`config.mk`:
```
export PLATFORM = asap7
export DESIGN_NAME = rf_write_arbiter
export DESIGN_NICKNAME = d
export VERILOG_FILES = /design/src/rtl/rf_write_arbiter.sv
export SDC_FILE = /design/constraint.sdc
export NUM_CORES = 1
export LEC_CHECK = 0
export BUFFER_PORTS_ARGS = -buffer_cell BUFx2_ASAP7_75t_R
export CAP_MARGIN = 20
export CORE_AREA = 1 1 7.4 8.8
export CORNER = TC
export DETAILED_ROUTE_END_ITERATION = 7
export DIE_AREA = 0 0 8.4 9.8
export PLACE_DENSITY = 0.76
export RECOVER_POWER = 50
export SLEW_MARGIN = 20
export SYNTH_ARGS = -nofsm -noshare
export SYNTH_HDL_FRONTEND = slang
export SYNTH_SLANG_ARGS = --single-unit
```
`constraint.sdc`:
```
# times in ps, capacitances in fF
create_clock -name clk -period 220 [get_ports clk]
set_input_delay 44 -clock clk [delete_from_list [all_inputs] [get_ports clk]]
set_output_delay 44 -clock clk [all_outputs]
set_load 3 [all_outputs]
```
`src/rtl/rf_write_arbiter.sv`:
```
// rf_write_arbiter
// Round-robin arbiter that shares the register file's single write port
// between N writeback requesters. The winning request is captured in a
// one-deep issue stage that drives write_en/w_addr/w_data. The pending
// bitmap is decoded from that stage for the control unit.
module rf_write_arbiter #(
  parameter int W = 8,
  parameter int D = 4,
  parameter int N = 3
) (
  input  logic             clk,
  input  logic             rst_n,
  input  logic [N-1:0]     req_valid,
  input  logic [N*D-1:0]   req_addr,
  input  logic [N*W-1:0]   req_data,
  output logic [N-1:0]     req_ready,
  input  logic             stall,
  output logic             write_en,
  output logic [D-1:0]     w_addr,
  output logic [W-1:0]     w_data,
  output logic [2:0]       grant_id,
  output logic [2**D-1:0]  pending
);

  // Index width wide enough for 0..N-1. The sum width has one extra bit so
  // the wrap of ptr + offset can be detected before reducing modulo N.
  localparam int IW = (N > 1) ? $clog2(N) : 1;

  logic [D-1:0]  addr_arr [N];
  logic [W-1:0]  data_arr [N];

  logic [IW-1:0] ptr_reg;
  logic [IW-1:0] ptr_next;
  logic [IW-1:0] winner;
  logic          found;
  logic          transfer;

  // Unpack the flat request buses into per-requester views.
  generate
    for (genvar gi = 0; gi < N; gi++) begin : g_unpack
      assign addr_arr[gi] = req_addr[gi*D +: D];
      assign data_arr[gi] = req_data[gi*W +: W];
    end
  endgenerate

  // Search req_valid from ptr upward with wrap; the first set bit wins.
  always_comb begin
    logic [IW:0] idx;
    winner = '0;
    found  = 1'b0;
    idx    = '0;
    for (int k = 0; k < N; k++) begin
      idx = {1'b0, ptr_reg} + (IW+1)'(k);
      if (idx >= (IW+1)'(N)) begin
        idx = idx - (IW+1)'(N);
      end
      if (!found && req_valid[idx[IW-1:0]]) begin
        found  = 1'b1;
        winner = idx[IW-1:0];
      end
    end
  end

  // A grant needs a valid request, no stall and reset released; stall
  // therefore always beats a simultaneously rising valid.
  always_comb begin
    transfer  = found && !stall && rst_n;
    req_ready = '0;
    if (transfer) begin
      req_ready[winner] = 1'b1;
    end
  end

  // The pointer moves just past the winner so every valid requester is
  // reached within N transfers; winner N-1 wraps back to 0.
  always_comb begin
    ptr_next = ptr_reg;
    if (transfer) begin
      if (winner == IW'(N-1)) begin
        ptr_next = '0;
      end else begin
        ptr_next = winner + IW'(1);
      end
    end
  end

  // Round-robin pointer register.
  always_ff @(posedge clk or negedge rst_n) begin
    if (!rst_n) begin
      ptr_reg <= '0;
    end else begin
      ptr_reg <= ptr_next;
    end
  end

  // Issue stage: capture the winner on a transfer, otherwise drop write_en
  // and keep address/data/id so the register file port stays quiet.
  always_ff @(posedge clk or negedge rst_n) begin
    if (!rst_n) begin
      write_en <= 1'b0;
      w_addr   <= '0;
      w_data   <= '0;
      grant_id <= '0;
    end else if (transfer) begin
      write_en <= 1'b1;
      w_addr   <= addr_arr[winner];
      w_data   <= data_arr[winner];
      grant_id <= 3'(winner);
    end else begin
      write_en <= 1'b0;
    end
  end

  // Pending bitmap: one-hot of the register currently being written.
  always_comb begin
    pending = '0;
    if (write_en) begin
      pending[w_addr] = 1'b1;
    end
  end

endmodule

```
Word-level counts from Yosys, hierarchy flattened
Index checks and enable logic that the tools add are counted.

storage, ports and cells
  output and inout port bits = 35
  bits of input ports = 42
  word-level logic and storage cells = 62
  bits in registers = 17

cells by class
  order comparisons = 11
  eq/ne operators = 1
  bitwise gates (word level) = 1
  muxes and demuxes = 29
  add/subtract/negate cells = 6
  reduce and logical (&&, ||, !) cells = 9

operator list
  kind                                                         number
  binary-select mux 8 bit (select 2 bit)                       1
  2-to-1 mux 16 bit                                            1
  2-to-1 mux 8 bit                                             2
  2-to-1 mux 2 bit                                             7
  less-than comparator 2 x 3 -> 1 bit (second input constant)  4
  2-to-1 mux 1 bit                                             9
  binary-select mux 4 bit (select 2 bit)                       1
  2-to-1 mux 4 bit                                             2
  binary-select mux 1 bit (select 2 bit)                       3
  >= comparator 3 x 2 -> 1 bit (second input constant)         2
  logical AND 1 bit                                            6
  subtractor 2 bit (second input constant)                     3
  less-than comparator 4 x 5 -> 1 bit (second input constant)  1
  demux 1 bit (select 4 bit)                                   1
  >= comparator 4 x 1 -> 1 bit (second input constant)         1
  adder 2 x 1 -> 3 bit (second input constant)                 1
  adder 2 x 2 -> 3 bit (second input constant)                 1
  >= comparator 3 bit (second input constant)                  1
  zero test 1 bit                                              3
  2-to-1 mux 3 bit                                             1
  NOT 2 -> 3 bit                                               1
  adder 2 x 1 -> 2 bit (second input constant)                 1
  demux 1 bit (select 2 bit)                                   1
  equality test 2 bit (second input constant)                  1
  other kinds (2)                                              2

Logic depth before layout (Yosys ltp)
Gate-level depths: netlist of run 1.

  word-level depth = 16
  mapped depth = 7
  depth with buffers taken out = 6

Worst setup path after synthesis of run 1
No wires, ideal clock.

  kind = register to output
  start point = reg ptr_reg[0]
  end point = out req_ready[0]
  data required time = 176.0 ps
  cell stages (with the launch flop) = 5
  data arrival time = 199.4 ps
  path buffers = 1
  slack = -23.4 ps
  path through = DFFASRHQNx1 > INVx1 > OR3x1 > BUFx2 > AND4x1

between the ends
  cells in the longest elaborated chain, start to end = 16
  elaborated cells on any way between the ends = 35
  those cells by class = add/sub: 5; order compare: 5; mux: 18; reduce/logical: 7

ends and longest elaborated chain
  item                                                           RTL line  source
  start, declared                                                32        logic [IW-1:0] ptr_reg;
  start signal, assigned                                         92        ptr_reg <= ptr_next;
  branches (longest 15 deep; another with adder 2 x 1 -> 3 bit)  -
  2-to-1 mux 3 bit (*)                                           69        if (transfer) begin
  end, declared                                                  16        output logic [N-1:0] req_ready,

Every way passes the cells marked *. The select of a mux whose other input is x is not followed.

Worst setup path after layout of run 1
Ends and elaborated chain as after synthesis.

==> results of run 1 <==
worst paths after layout:
| kind | from | to | slack, ps | depth (start not counted) |
|---|---|---|---|---|
| worst max-delay path | ptr_reg[0] | req_ready[0] | -53 | 4 |
| worst min-delay path | rst_n | grant_id[0] | 31 | 2 |
| worst max register to register | grant_id[0] | w_data[2] | -16 | 6 |
| worst min register to register | grant_id[1] | grant_id[1] | 60 | 1 |
| max in group asynchronous | rst_n | ptr_reg[0] | 160 | 2 |
| min in group clk | req_data[11] | w_data[3] | 46 | 3 |
worst reg2reg max path: stages (launching register included):
cell and delay (ps):
DFFASRHQNx1 71, INVx2 19, OR3x1 34, BUFx3 24
BUFx6f 22, AND5x1 26, OR4x1 37
kinds of logic (layout without fill, tap and decap cells):
family / after synthesis / after routing / synth area share
simple gates: 93 / 93 / 0.458
buf+inv: 42 / 143 / 0.131
compound gates: 19 / 19 / 0.102
flops: 16 / 16 / 0.304
other cells: 2 / 17 / 0.00438
per-layer routing:
| metal | vias to the layer above | wire, um |
|---|---|---|
| M4 | 34 | 77 |
| M2 | 1109 | 188 |
| M5 | 0 | 30 |
| M7 | - | 0 |
| M1 | 844 | - |
| M3 | 156 | 320 |
| M6 | 0 | 0 |
cell usage in the layout (no fill, tap or decap), types with 2 or more instances in the layout:
cell type	synthesis	final
AND2x2	2	2
AND3x1	17	16
AND4x1	14	13
AND5x1	18	8
AND5x2	0	10
AO21x1	3	3
BUFx2	16	60
BUFx3	0	44
BUFx6f	2	16
DFFASRHQNx1	16	16
INVx1	21	14
INVx2	1	7
INVx3	1	2
NAND2x1	2	2
NOR2x1	17	17
OA21x2	12	12
OR3x1	7	7
OR4x1	13	13
TIEHIx1	1	16
where the power goes:
part           switching (mW)  internal, mW
logic                   0.114         0.112
clock network          0.0263        0.0142
registers              0.0181        0.0959
total                   0.159         0.222
final cells by class:
class	count	area share
clock buffer	3	0.00660
inverter	23	0.0352
multi-input combinational	112	0.391
sequential	16	0.183
tap	56	0.0493
tie	17	0.0224
timing repair buffer	117	0.312
timing repair:
action	in CTS	in global routing
pin swaps	24	11
gates cloned	0	0
setup buffers	10	4
resized for setup	40	11
setup endpoints to repair	34	36
==> flow_summary.html, run 1 <==
<table>
<tr><th>Metric</th><th>Value</th></tr>
<tr><th colspan="2">Finish</th></tr>
<tr><td>Number of nets in the final layout</td><td>332</td></tr>
<tr><td>Top register by number of flip-flops</td><td>w_data</td></tr>
<tr><td>Sequential cell area</td><td>6.07 sq um</td></tr>
<tr><td>Post-route design area</td><td>33.1 sq um</td></tr>
<tr><td>Multi-input gate area in the final layout</td><td>13.0 sq um</td></tr>
<tr><td>Number of standard cells in the final layout excluding fillers</td><td>344</td></tr>
<tr><td>Number of flip-flops under the largest register name</td><td>8</td></tr>
<tr><td>Area Overhead vs Synth</td><td>66.0%</td></tr>
<tr><td>Layout Utilization</td><td>0.688</td></tr>
<tr><td>Final-layout fill cell count</td><td>268</td></tr>
<tr><td>Largest registers in the final layout</td><td>w_data (8), w_addr (4), grant_id (2)</td></tr>
<tr><td>Number of antenna repair diodes</td><td>0</td></tr>
<tr><td>Share of cells above drive strength 1</td><td>0.549</td></tr>
<tr><th colspan="2">Drt</th></tr>
<tr><td>Vias per inst</td><td>6.23</td></tr>
<tr><td>Total via count in the routed design</td><td>2143</td></tr>
<tr><td>DRC Markers</td><td>0</td></tr>
<tr><td>Residual antenna-violating net count after detailed routing</td><td>0</td></tr>
<tr><td>Total length of routed wires</td><td>617 um</td></tr>
<tr><td>Length of the first detailed-routing pass in iterations</td><td>3</td></tr>
<tr><td>Initial drt markers</td><td>28</td></tr>
<tr><td>Detail-routed net length per standard cell</td><td>1.79 um</td></tr>
<tr><th colspan="2">Die</th></tr>
<tr><td>Die extent in x</td><td>8.40 um</td></tr>
<tr><td>Ports</td><td>77</td></tr>
<tr><td>Core Area</td><td>48.2 sq um</td></tr>
<tr><td>Area enclosed by the die boundary</td><td>82.3 sq um</td></tr>
<tr><td>Starting density of the core</td><td>0.414</td></tr>
<tr><td>Site Rows</td><td>28</td></tr>
<tr><td>Die H</td><td>9.80 um</td></tr>
<tr><th colspan="2">Timing</th></tr>
<tr><td>Final hold viol count</td><td>0</td></tr>
<tr><td>Maximum achievable frequency</td><td>3660 MHz</td></tr>
<tr><td>RSZ-0062 raised after global routing</td><td>true</td></tr>
<tr><td>Final Critical Period</td><td>273 ps</td></tr>
<tr><td>Endpoints failing setup</td><td>33</td></tr>
<tr><td>Max-slew violation count</td><td>0</td></tr>
<tr><td>Slew @ Worst Pin</td><td>114 ps</td></tr>
<tr><td>Sum Neg Setup Slack</td><td>-1003 ps</td></tr>
<tr><td>Max-slew headroom</td><td>0.644</td></tr>
<tr><td>Final Cycle Share</td><td>1.24</td></tr>
<tr><td>Maximum clock skew at final layout</td><td>3.84 ps</td></tr>
<tr><td>Worst hold slack after final layout</td><td>30.9 ps</td></tr>
<tr><td>Final setup margin</td><td>-52.9 ps</td></tr>
<tr><th colspan="2">Synth</th></tr>
<tr><td>Number of synthesized register bits</td><td>16</td></tr>
<tr><td>Cell types with the highest counts after synthesis</td><td>INVx1, AND5x1, AND3x1, NOR2x1</td></tr>
<tr><td>Most common cell in the netlist</td><td>INVx1</td></tr>
<tr><td>Async set or reset register ratio after synthesis</td><td>1.00</td></tr>
<tr><td>Proportion of netlist area held by the largest area contributor</td><td>0.304</td></tr>
<tr><td>Largest cells by area after synthesis</td><td>DFFASRHQNx1, AND5x1, AND3x1, NOR2x1, AND4x1</td></tr>
<tr><td>Post-synthesis instance area</td><td>20.0 sq um</td></tr>
<tr><td>Yosys top cell by area</td><td>DFFASRHQNx1</td></tr>
<tr><td>Share of synthesized area occupied by flip-flops and latches</td><td>0.304</td></tr>
<tr><td>Number of warnings printed during yosys synthesis</td><td>1</td></tr>
<tr><td>Average size of a mapped cell</td><td>0.116 sq um</td></tr>
<tr><td>Count of distinct cell types in the synthesized netlist</td><td>26</td></tr>
<tr><td>Top FF cell, synth</td><td>DFFASRHQNx1</td></tr>
<tr><td>Post-synthesis instance total</td><td>172</td></tr>
<tr><th colspan="2">CTS</th></tr>
<tr><td>Count of clock tree sinks</td><td>16</td></tr>
<tr><td>Clock tree from TritonCTS</td><td>built</td></tr>
<tr><td>Clock transition at path regs</td><td>28 ps</td></tr>
<tr><td>CTS Root Buffer Type</td><td>BUFx2</td></tr>
<tr><td>Number of buffers inserted during clock tree synthesis</td><td>3</td></tr>
<tr><td>CTS Hold Buffers Added</td><td>0</td></tr>
<tr><td>Buffers from clock root to sink, at most</td><td>2</td></tr>
<tr><td>Worst-skew pair later-pin latency</td><td>44 ps</td></tr>
<tr><td>Number of levels in the clock H-tree</td><td>1</td></tr>
<tr><th colspan="2">Run status</th></tr>
<tr><td>Outcome</td><td>finished, violations left</td></tr>
<tr><td>Violated checks</td><td>setup timing</td></tr>
<tr><th colspan="2">Power</th></tr>
<tr><td>LEAKAGE</td><td>29.5 nW</td></tr>
<tr><td>Total power divided by cell area</td><td>11500 nW/um^2</td></tr>
<tr><td>Maximum vdd drop</td><td>2570 uV</td></tr>
<tr><td>Final Total Pwr</td><td>0.381 mW</td></tr>
<tr><th colspan="2">Placed design</th></tr>
<tr><td>Placed cell count</td><td>331</td></tr>
<tr><td>Cell area reported after detailed placement</td><td>29.3 sq um</td></tr>
<tr><td>Final HPWL from detailed placement</td><td>465 um</td></tr>
<tr><td>Number of buffers inserted by port buffering</td><td>75</td></tr>
<tr><td>Final estimated routing congestion in global placement</td><td>0.543</td></tr>
<tr><td>Placement-stage worst setup slack</td><td>-7.68 ps</td></tr>
<tr><th colspan="2">Critical path</th></tr>
<tr><td>Maximum fanout along the worst path</td><td>4</td></tr>
<tr><td>Nature of the critical path endpoint</td><td>output port</td></tr>
<tr><td>CP peak stage delay</td><td>77 ps</td></tr>
<tr><td>Largest delay contributor family on the critical path</td><td>flip-flops</td></tr>
<tr><td>Slowest cell on the critical path</td><td>DFFASRHQNx1</td></tr>
<tr><td>Critical-path cell list</td><td>INVx2, OR3x1, AND4x2, BUFx6f</td></tr>
<tr><td>Startpoint types</td><td>flop</td></tr>
<tr><td>Setup Crit Path Kind</td><td>flop to output port</td></tr>
<tr><td>Count of buffer and inverter cells on the critical path</td><td>2</td></tr>
<tr><td>Data required time of the critical path</td><td>176 ps</td></tr>
<tr><td>WP data arrival</td><td>229 ps</td></tr>
<tr><th colspan="2">GRT</th></tr>
<tr><td>Maximum number of pins on one net before global-route repair</td><td>29</td></tr>
<tr><td>Most heavily used metal layer in global routing</td><td>M3</td></tr>
<tr><td>Combined global-route utilization of all metal layers</td><td>0.0909</td></tr>
<tr><td>GRT M2 Usage</td><td>0.183</td></tr>
<tr><td>M4 Resource Use GR</td><td>0.0316</td></tr>
<tr><td>M3 GRT Util</td><td>0.191</td></tr>
<tr><td>Remaining global-route overflow</td><td>0</td></tr>
<tr><td>Global-route wire length before repair</td><td>962 um</td></tr>
<tr><td>Number of global-route vias before repair</td><td>2130</td></tr>
<tr><th colspan="2">Worst hold path</th></tr>
<tr><td>Worst hold path class</td><td>input port to asynchronous set/reset pin</td></tr>
<tr><th colspan="2">Flow run</th></tr>
<tr><td>Max-capacitance violation count</td><td>0</td></tr>
</table>
No activity file was read; power rests on OpenSTA's default activity.
==> run 2: changes to the inputs <==
CORE_AREA = 1 1 8 9.6   (was 1 1 7.4 8.8)
DIE_AREA = 0 0 9 10.6   (was 0 0 8.4 9.8)
PLACE_DENSITY = 0.65   (was 0.76)
==> flow_summary.html, run 2 (synthesis gave the netlist of run 1 again) <==
<table>
<tr><th>Metric</th><th>Value</th></tr>
<tr><th colspan="2">Critical path</th></tr>
<tr><td>Maximum fanout along the worst path</td><td>5 (+1)</td></tr>
<tr><td>Worst setup path startpoint</td><td>w_addr[3]</td></tr>
<tr><td>Data required time of the critical path</td><td>176 ps (about the same)</td></tr>
<tr><td>Largest delay contributor family on the critical path</td><td>flip-flops</td></tr>
<tr><td>CP peak stage delay</td><td>81 ps (+4 ps)</td></tr>
<tr><td>Worst-case reg-to-reg path depth</td><td>5 (-1)</td></tr>
<tr><td>Slowest cell on the critical path</td><td>DFFASRHQNx1</td></tr>
<tr><td>Startpoint types</td><td>flop</td></tr>
<tr><td>Count of buffer and inverter cells on the critical path</td><td>3 (+1)</td></tr>
<tr><td>Nature of the critical path endpoint</td><td>output port</td></tr>
<tr><td>Endpoint of the most critical register-to-register path</td><td>w_data[3]</td></tr>
<tr><td>WP data arrival</td><td>234 ps (+5 ps)</td></tr>
<tr><td>Setup Crit Path Kind</td><td>flop to output port</td></tr>
<tr><td>Critical-path cell list</td><td>INVx3, OR3x1, OR3x1, INVx2, BUFx6f</td></tr>
<tr><td>Most frequent cell on the critical path</td><td>OR3x1</td></tr>
<tr><td>Minimum setup slack among reg-to-reg paths</td><td>-12 ps (+4 ps)</td></tr>
<tr><td>Worst reg2reg path startpoint</td><td>ptr_reg[0]</td></tr>
<tr><th colspan="2">Run status</th></tr>
<tr><td>Violated checks</td><td>setup timing</td></tr>
<tr><td>Outcome</td><td>finished, violations left</td></tr>
<tr><th colspan="2">CTS</th></tr>
<tr><td>Count of clock tree sinks</td><td>16 (unchanged)</td></tr>
<tr><td>Number of levels in the clock H-tree</td><td>1 (unchanged)</td></tr>
<tr><td>CTS Hold Buffers Added</td><td>0 (unchanged)</td></tr>
<tr><td>Clock transition at path regs</td><td>31 ps (+2 ps)</td></tr>
<tr><td>Worst-skew pair later-pin latency</td><td>45 ps (about the same)</td></tr>
<tr><td>Buffers from clock root to sink, at most</td><td>2 (unchanged)</td></tr>
<tr><td>Clock tree from TritonCTS</td><td>built</td></tr>
<tr><td>CTS Root Buffer Type</td><td>BUFx2</td></tr>
<tr><td>Number of buffers inserted during clock tree synthesis</td><td>3 (unchanged)</td></tr>
<tr><th colspan="2">Die</th></tr>
<tr><td>Area enclosed by the die boundary</td><td>95.4 sq um (+16%)</td></tr>
<tr><td>Die H</td><td>10.6 um (+8.2%)</td></tr>
<tr><td>Ports</td><td>77 (unchanged)</td></tr>
<tr><td>Site Rows</td><td>31 (+11%)</td></tr>
<tr><td>Die extent in x</td><td>9 um (+7.1%)</td></tr>
<tr><td>Core Area</td><td>58.3 sq um (+21%)</td></tr>
<tr><td>Starting density of the core</td><td>0.342 (-0.0720)</td></tr>
<tr><th colspan="2">Timing</th></tr>
<tr><td>RSZ-0062 raised after global routing</td><td>true</td></tr>
<tr><td>Maximum achievable frequency</td><td>3590 MHz (-1.9%)</td></tr>
<tr><td>Sum Neg Setup Slack</td><td>-1092 ps (-88.9 ps)</td></tr>
<tr><td>Max-slew headroom</td><td>0.637 (-0.00682)</td></tr>
<tr><td>Final hold viol count</td><td>0 (unchanged)</td></tr>
<tr><td>Max-slew violation count</td><td>0 (unchanged)</td></tr>
<tr><td>Slew @ Worst Pin</td><td>116 ps (+2.18 ps)</td></tr>
<tr><td>Endpoints failing setup</td><td>36 (+9.1%)</td></tr>
<tr><td>Final Critical Period</td><td>278 ps (+5.42 ps)</td></tr>
<tr><td>Maximum clock skew at final layout</td><td>4.27 ps (+0.432 ps)</td></tr>
<tr><td>Final Cycle Share</td><td>1.27 (+0.0246)</td></tr>
<tr><td>Final setup margin</td><td>-58.3 ps (-5.42 ps)</td></tr>
<tr><th colspan="2">Finish</th></tr>
<tr><td>Share of cells above drive strength 1</td><td>0.538 (-0.0107)</td></tr>
<tr><td>Most common library cell in the layout ignoring fill and taps</td><td>BUFx2</td></tr>
<tr><td>Final-layout fill cell count</td><td>327 (+22%)</td></tr>
<tr><td>Number of flip-flops under the largest register name</td><td>8 (unchanged)</td></tr>
<tr><td>Largest registers in the final layout</td><td>w_data (8), w_addr (4), grant_id (2)</td></tr>
<tr><td>Commonest cells after routing, fill and taps aside</td><td>BUFx2, BUFx3, BUFx6f</td></tr>
<tr><td>Number of nets in the final layout</td><td>333 (+0.30%)</td></tr>
<tr><td>Number of antenna repair diodes</td><td>0 (unchanged)</td></tr>
<tr><td>Layout Utilization</td><td>0.571 (-0.116)</td></tr>
<tr><td>Area Overhead vs Synth</td><td>66.9%</td></tr>
<tr><td>Post-route design area</td><td>33.3 sq um (+0.57%)</td></tr>
<tr><td>Top register by number of flip-flops</td><td>w_data</td></tr>
<tr><td>Number of standard cells in the final layout excluding fillers</td><td>352 (+2.3%)</td></tr>
<tr><th colspan="2">Power</th></tr>
<tr><td>LEAKAGE</td><td>30.9 nW (+4.7%)</td></tr>
<tr><td>Fraction of power consumed by combinational cells</td><td>0.567 (-0.028)</td></tr>
<tr><td>Final Total Pwr</td><td>0.401 mW (+5.2%)</td></tr>
<tr><td>Maximum vdd drop</td><td>2460 uV (-4.4%)</td></tr>
<tr><td>Clock network fraction of total power</td><td>0.144 (+0.038)</td></tr>
<tr><td>Switching part of the total</td><td>0.405 (-0.0118)</td></tr>
<tr><td>Internal</td><td>0.239 mW (+7.3%)</td></tr>
<tr><td>NetSw</td><td>0.162 mW (+2.2%)</td></tr>
<tr><td>Reg power frac</td><td>0.289 (-0.010)</td></tr>
<tr><td>Total power divided by cell area</td><td>12000 nW/um^2 (+4.6%)</td></tr>
<tr><th colspan="2">Placed design</th></tr>
<tr><td>Final HPWL from detailed placement</td><td>461 um (-0.71%)</td></tr>
<tr><td>Number of buffers inserted by port buffering</td><td>75 (unchanged)</td></tr>
<tr><td>Final estimated routing congestion in global placement</td><td>0.554 (+2.1%)</td></tr>
<tr><td>Cell area reported after detailed placement</td><td>29.6 sq um (+1.2%)</td></tr>
<tr><td>Placed cell count</td><td>339 (+2.4%)</td></tr>
<tr><th colspan="2">GRT</th></tr>
<tr><td>Number of global-route vias before repair</td><td>2082 (-2.3%)</td></tr>
<tr><td>Combined global-route utilization of all metal layers</td><td>0.0766 (-0.0143)</td></tr>
<tr><td>Remaining global-route overflow</td><td>0 (unchanged)</td></tr>
<tr><td>Maximum number of pins on one net before global-route repair</td><td>29 (unchanged)</td></tr>
<tr><td>Global-route wire length before repair</td><td>931 um (-3.2%)</td></tr>
<tr><th colspan="2">Drt</th></tr>
<tr><td>Total length of routed wires</td><td>623 um (+0.97%)</td></tr>
<tr><td>Total via count in the routed design</td><td>2124 (-0.89%)</td></tr>
<tr><td>Residual antenna-violating net count after detailed routing</td><td>0 (unchanged)</td></tr>
<tr><td>Detail-routed net length per standard cell</td><td>1.77 um (-1.3%)</td></tr>
<tr><td>DRC Markers</td><td>0 (unchanged)</td></tr>
<tr><td>Vias per inst</td><td>6.03 (-3.1%)</td></tr>
<tr><td>Initial drt markers</td><td>33 (+18%)</td></tr>
<tr><td>Length of the first detailed-routing pass in iterations</td><td>2 (-1)</td></tr>
<tr><th colspan="2">Worst hold path</th></tr>
<tr><td>Worst hold path class</td><td>input port to asynchronous set/reset pin</td></tr>
<tr><th colspan="2">Flow run</th></tr>
<tr><td>Max-capacitance violation count</td><td>0 (unchanged)</td></tr>
</table>
## run 2: cell types whose count changed in the layout (fill, tap and decap cells not counted), sizes merged
cell	change
BUF	+2
## run 2: repair_timing
item	4_1_cts	5_1_grt
gates resized for setup	31	32
setup buffers	4	7
setup endpoints to repair	36	37
pin swaps	14	25
gates cloned	1	1
## run 2: worst max-delay path by stage
stage | slack [ps] | cells after the start | endpoint
finish | -58 | 5 | pending[7]
global route | -66 | 4 | req_ready[0]
CTS | -55 | 5 | pending[7]
detailed placement | -8 | 6 | req_ready[1]
global placement | -6 | 6 | req_ready[1]
floorplan | -11 | 4 | req_ready[0]
## run 2: layout make-up
cell class / count / area, sq um / area share
multi-input cells: 112 / 12.2 / 0.366
repair buffers: 118 / 10.9 / 0.328
flip-flops and latches: 16 / 6.07 / 0.182
well taps: 62 / 1.81 / 0.0543
inverters: 23 / 1.17 / 0.0350
tie cells: 17 / 0.744 / 0.0223
clock buffers: 4 / 0.394 / 0.0118
## run 2: power groups by stage
stage	combinational [mW]	sequential (mW)	clock, mW
global placement	0.189	0.116	0
finish	0.227	0.116	0.0577
CTS	0.203	0.114	0.0583
global route	0.237	0.117	0.0605
floorplan	0.126	0.111	0
detailed placement	0.189	0.117	0
## run 2: layer usage
metal  global-route usage  vias up  wire length (um)
M4                 0.0287       29                73
M7                      0        -                 0
M5                 0.0261        0                29
M2                  0.156     1084               198
M6                      0        0                 0
M1                      -      847                 -
M3                  0.161      164               322
## run 2: stage by stage
step / hold WS (ps) / setup slack [ps]
after floorplan: 22.8 / -11.3
after global placement: 58.6 / -5.97
after detailed placement: 58.6 / -7.51
after CTS: 18.2 / -55.4
after global routing: 27.3 / -65.9
final: 27.3 / -58.3
==> run 3: changes to the inputs <==
ABC_AREA = 1   (was not set)
CORE_AREA = 1 1 8.5 10.2   (was 1 1 8 9.6)
DIE_AREA = 0 0 9.5 11.2   (was 0 0 9 10.6)
PLACE_DENSITY = not set   (was 0.65)
SKIP_LAST_GASP = 1   (was not set)
==> flow_summary.html, run 3 <==
<table>
<tr><th>Metric</th><th>Value</th></tr>
<tr><th colspan="2">Run status</th></tr>
<tr><td>Outcome</td><td>finished, violations left</td></tr>
<tr><td>Violated checks</td><td>setup timing</td></tr>
<tr><th colspan="2">Critical path</th></tr>
<tr><td>Maximum fanout along the worst path</td><td>6 (+1)</td></tr>
<tr><td>WP data arrival</td><td>291 ps (+57 ps)</td></tr>
<tr><td>Minimum setup slack among reg-to-reg paths</td><td>-92 ps (-80 ps)</td></tr>
<tr><td>Startpoint types</td><td>flop</td></tr>
<tr><td>Setup Crit Path Kind</td><td>flop to output port</td></tr>
<tr><td>Data required time of the critical path</td><td>176 ps (about the same)</td></tr>
<tr><td>Critical-path cell list</td><td>BUFx6f, INVx8, NAND2x2, NOR2x1, NOR2x1, NAND2x1, NAND2x1, OAI21x1, NOR2x1, AND2x2, BUFx6f</td></tr>
<tr><td>CP peak stage delay</td><td>65 ps (-16 ps)</td></tr>
<tr><td>Most frequent cell on the critical path</td><td>NOR2x1</td></tr>
<tr><td>Nature of the critical path endpoint</td><td>output port</td></tr>
<tr><td>Slowest cell on the critical path</td><td>DFFASRHQNx1</td></tr>
<tr><th colspan="2">Drt</th></tr>
<tr><td>Detail-routed net length per standard cell</td><td>1.49 um (-16%)</td></tr>
<tr><td>Residual antenna-violating net count after detailed routing</td><td>0 (unchanged)</td></tr>
<tr><td>Wire length the detailed router placed on M2</td><td>186 um (-6.1%)</td></tr>
<tr><td>Total length of routed wires</td><td>559 um (-10%)</td></tr>
<tr><td>Initial drt markers</td><td>11 (-67%)</td></tr>
<tr><td>Length of the first detailed-routing pass in iterations</td><td>2 (unchanged)</td></tr>
<tr><td>Total via count in the routed design</td><td>2015 (-5.1%)</td></tr>
<tr><td>DRC Markers</td><td>0 (unchanged)</td></tr>
<tr><td>Length of routed M4 wiring</td><td>56 um (-23%)</td></tr>
<tr><td>Vias per inst</td><td>5.37 (-11%)</td></tr>
<tr><td>Wire length on M3</td><td>283 um (-12%)</td></tr>
<tr><th colspan="2">Finish</th></tr>
<tr><td>Number of antenna repair diodes</td><td>0 (unchanged)</td></tr>
<tr><td>Layout Utilization</td><td>0.522 (-0.0499)</td></tr>
<tr><td>Number of flip-flops under the largest register name</td><td>8 (unchanged)</td></tr>
<tr><td>Multi-input gate area in the final layout</td><td>14.0 sq um (+15%)</td></tr>
<tr><td>Post-route design area</td><td>34.6 sq um (+3.9%)</td></tr>
<tr><td>Area Overhead vs Synth</td><td>52.0%</td></tr>
<tr><td>Sequential cell area</td><td>6.07 sq um (unchanged)</td></tr>
<tr><td>Largest registers in the final layout</td><td>w_data (8), w_addr (4), grant_id (2)</td></tr>
<tr><td>Final-layout fill cell count</td><td>408 (+25%)</td></tr>
<tr><td>Most common library cell in the layout ignoring fill and taps</td><td>BUFx2</td></tr>
<tr><td>Top register by number of flip-flops</td><td>w_data</td></tr>
<tr><td>Number of nets in the final layout</td><td>352 (+5.7%)</td></tr>
<tr><td>Share of cells above drive strength 1</td><td>0.424 (-0.114)</td></tr>
<tr><td>Commonest cells after routing, fill and taps aside</td><td>BUFx2, BUFx3, INVx1</td></tr>
<tr><th colspan="2">Placed design</th></tr>
<tr><td>Cell area reported after detailed placement</td><td>32.4 sq um (+9.3%)</td></tr>
<tr><td>Final estimated routing congestion in global placement</td><td>0.526 (-5.2%)</td></tr>
<tr><td>Final HPWL from detailed placement</td><td>459 um (-0.43%)</td></tr>
<tr><td>Number of buffers inserted by port buffering</td><td>75 (unchanged)</td></tr>
<tr><th colspan="2">Synth</th></tr>
<tr><td>Post-synthesis instance area</td><td>22.8 sq um (+14%)</td></tr>
<tr><td>Number of synthesized register bits</td><td>16 (unchanged)</td></tr>
<tr><td>Average size of a mapped cell</td><td>0.119 sq um (+2.2%)</td></tr>
<tr><td>Cell types with the highest counts after synthesis</td><td>INVx1, OAI21x1, AND3x1, NAND2x1, NOR2x1</td></tr>
<tr><td>Yosys top cell by area</td><td>DFFASRHQNx1</td></tr>
<tr><td>Number of warnings printed during yosys synthesis</td><td>1 (unchanged)</td></tr>
<tr><td>Largest cells by area after synthesis</td><td>DFFASRHQNx1, OAI21x1, NOR3x1, AND3x1, NAND2x1</td></tr>
<tr><td>Proportion of netlist area held by the largest area contributor</td><td>0.266 (-0.0375)</td></tr>
<tr><td>Share of synthesized area occupied by flip-flops and latches</td><td>0.266 (-0.0375)</td></tr>
<tr><td>Most common cell in the netlist</td><td>INVx1</td></tr>
<tr><td>Top FF cell, synth</td><td>DFFASRHQNx1</td></tr>
<tr><td>Async set or reset register ratio after synthesis</td><td>1.00 (unchanged)</td></tr>
<tr><td>Post-synthesis instance total</td><td>192 (+12%)</td></tr>
<tr><td>Count of distinct cell types in the synthesized netlist</td><td>26 (unchanged)</td></tr>
<tr><th colspan="2">Timing</th></tr>
<tr><td>Sum Neg Setup Slack</td><td>-2104 ps (-1012 ps)</td></tr>
<tr><td>Final setup margin</td><td>-115 ps (-56.5 ps)</td></tr>
<tr><td>Final Critical Period</td><td>335 ps (+56.5 ps)</td></tr>
<tr><td>Final hold viol count</td><td>0 (unchanged)</td></tr>
<tr><td>Endpoints failing setup</td><td>35 (-2.8%)</td></tr>
<tr><td>Slew @ Worst Pin</td><td>77.8 ps (-38.3 ps)</td></tr>
<tr><td>Max-slew headroom</td><td>0.757 (+0.120)</td></tr>
<tr><td>RSZ-0062 raised after global routing</td><td>true</td></tr>
<tr><td>Maximum achievable frequency</td><td>2990 MHz (-17%)</td></tr>
<tr><td>Max-slew violation count</td><td>0 (unchanged)</td></tr>
<tr><td>Final Cycle Share</td><td>1.52 (+0.257)</td></tr>
<tr><td>Maximum clock skew at final layout</td><td>3.66 ps (-0.611 ps)</td></tr>
<tr><th colspan="2">CTS</th></tr>
<tr><td>Worst-skew pair later-pin latency</td><td>45 ps (about the same)</td></tr>
<tr><td>CTS Hold Buffers Added</td><td>0 (unchanged)</td></tr>
<tr><td>Number of buffers inserted during clock tree synthesis</td><td>3 (unchanged)</td></tr>
<tr><td>CTS Root Buffer Type</td><td>BUFx2</td></tr>
<tr><td>Count of clock tree sinks</td><td>16 (unchanged)</td></tr>
<tr><td>Clock transition at path regs</td><td>32 ps (about the same)</td></tr>
<tr><td>Number of levels in the clock H-tree</td><td>1 (unchanged)</td></tr>
<tr><td>Buffers from clock root to sink, at most</td><td>2 (unchanged)</td></tr>
<tr><td>Clock tree from TritonCTS</td><td>built</td></tr>
<tr><th colspan="2">Die</th></tr>
<tr><td>Die extent in x</td><td>9.50 um (+5.6%)</td></tr>
<tr><td>Ports</td><td>77 (unchanged)</td></tr>
<tr><td>Site Rows</td><td>33 (+6.5%)</td></tr>
<tr><td>Area enclosed by the die boundary</td><td>106 sq um (+12%)</td></tr>
<tr><td>Core Area</td><td>66.4 sq um (+14%)</td></tr>
<tr><td>Starting density of the core</td><td>0.343 (+0.000660)</td></tr>
<tr><td>Die H</td><td>11.2 um (+5.7%)</td></tr>
<tr><th colspan="2">GRT</th></tr>
<tr><td>Global-route wire length before repair</td><td>910 um (-2.3%)</td></tr>
<tr><td>Number of global-route vias before repair</td><td>2055 (-1.3%)</td></tr>
<tr><td>Combined global-route utilization of all metal layers</td><td>0.0668 (-0.00978)</td></tr>
<tr><td>Remaining global-route overflow</td><td>0 (unchanged)</td></tr>
<tr><td>Maximum number of pins on one net before global-route repair</td><td>25 (-14%)</td></tr>
<tr><th colspan="2">Flow run</th></tr>
<tr><td>Max-capacitance violation count</td><td>0 (unchanged)</td></tr>
<tr><th colspan="2">Power</th></tr>
<tr><td>Maximum vdd drop</td><td>6900 uV (+180%)</td></tr>
<tr><td>Total power divided by cell area</td><td>24800 nW/um^2 (+110%)</td></tr>
<tr><td>LEAKAGE</td><td>29.5 nW (-4.7%)</td></tr>
<tr><th colspan="2">Worst hold path</th></tr>
<tr><td>Worst hold path class</td><td>input port to flop</td></tr>
</table>
[run 3: critical path, delay by kind of cell, from the launching register on]
kind / cells / cell delay (ps)
buffers and inverters: 3 / 56
flip-flops: 1 / 65
AND/OR/NAND/NOR: 7 / 106
AO/OA/AOI/OAI: 1 / 17
[run 3: worst paths after layout]
| path | from | endpoint | cells after the start |
|---|---|---|---|
| max | grant_id[0] | req_ready[0] | 11 |
| min | req_data[17] | w_data[1] | 3 |
| max reg2reg | ptr_reg[0] | w_data[2] | 13 |
| min reg2reg | grant_id[1] | grant_id[1] | 2 |
| max in group asynchronous | rst_n | w_addr[0] | 2 |
| min in group asynchronous | rst_n | w_data[3] | 2 |
[run 3: kinds of logic after synthesis]
group	after synthesis	synth area share
AND/OR/NAND/NOR	82	0.375
buffers and inverters	49	0.136
AO/OA/AOI/OAI	43	0.218
flip-flops	16	0.266
other	2	0.00384
[run 3: power by group]
part | total [mW] | internal [mW] | switching [mW]
Combinational | 0.627 | 0.275 | 0.353
Sequential | 0.172 | 0.142 | 0.0301
Clock | 0.0594 | 0.0293 | 0.0301
Total | 0.859 | 0.446 | 0.413
[run 3: per-layer routing]
layer | GRT usage | part of all wire
M3 | 0.143 | 0.51
M7 | 0 | 0
M5 | 0.0324 | 0.059
M2 | 0.130 | 0.33
M4 | 0.0195 | 0.10
M6 | 0 | 0
[run 3: per-stage QoR]
stage / setup slack (ps) / std cells / total power, mW / hold WS [ps]
after global placement: -67.8 / 362 / 0.734 / 68.8
after global routing: -128 / 375 / 0.894 / 12.1
after CTS: -118 / 372 / 0.850 / 13.5
final: -115 / 375 / 0.859 / 13.8
after floorplan: -79.3 / 207 / 0.608 / 22.8
after detailed placement: -68.2 / 362 / 0.738 / 68.8
[run 3: timing repair]
action / 4_1_cts / 5_1_grt
setup endpoints to repair: 37 / 36
pin swaps: 10 / 8
endpoints found under the hold margin: 0 / 0
setup buffers: 7 / 2
resized for setup: 39 / 2
cloned: 0 / 1
[run 3: layout make-up]
class / count / share of cell area
Clock buffer: 4 / 0.0114
Inverter: 35 / 0.0505
Multi-Input combinational cell: 125 / 0.404
Sequential cell: 16 / 0.175
Tap cell: 66 / 0.0556
Tie cell: 17 / 0.0215
Timing Repair Buffer: 111 / 0.280
Timing Repair inverter: 1 / 0.00168
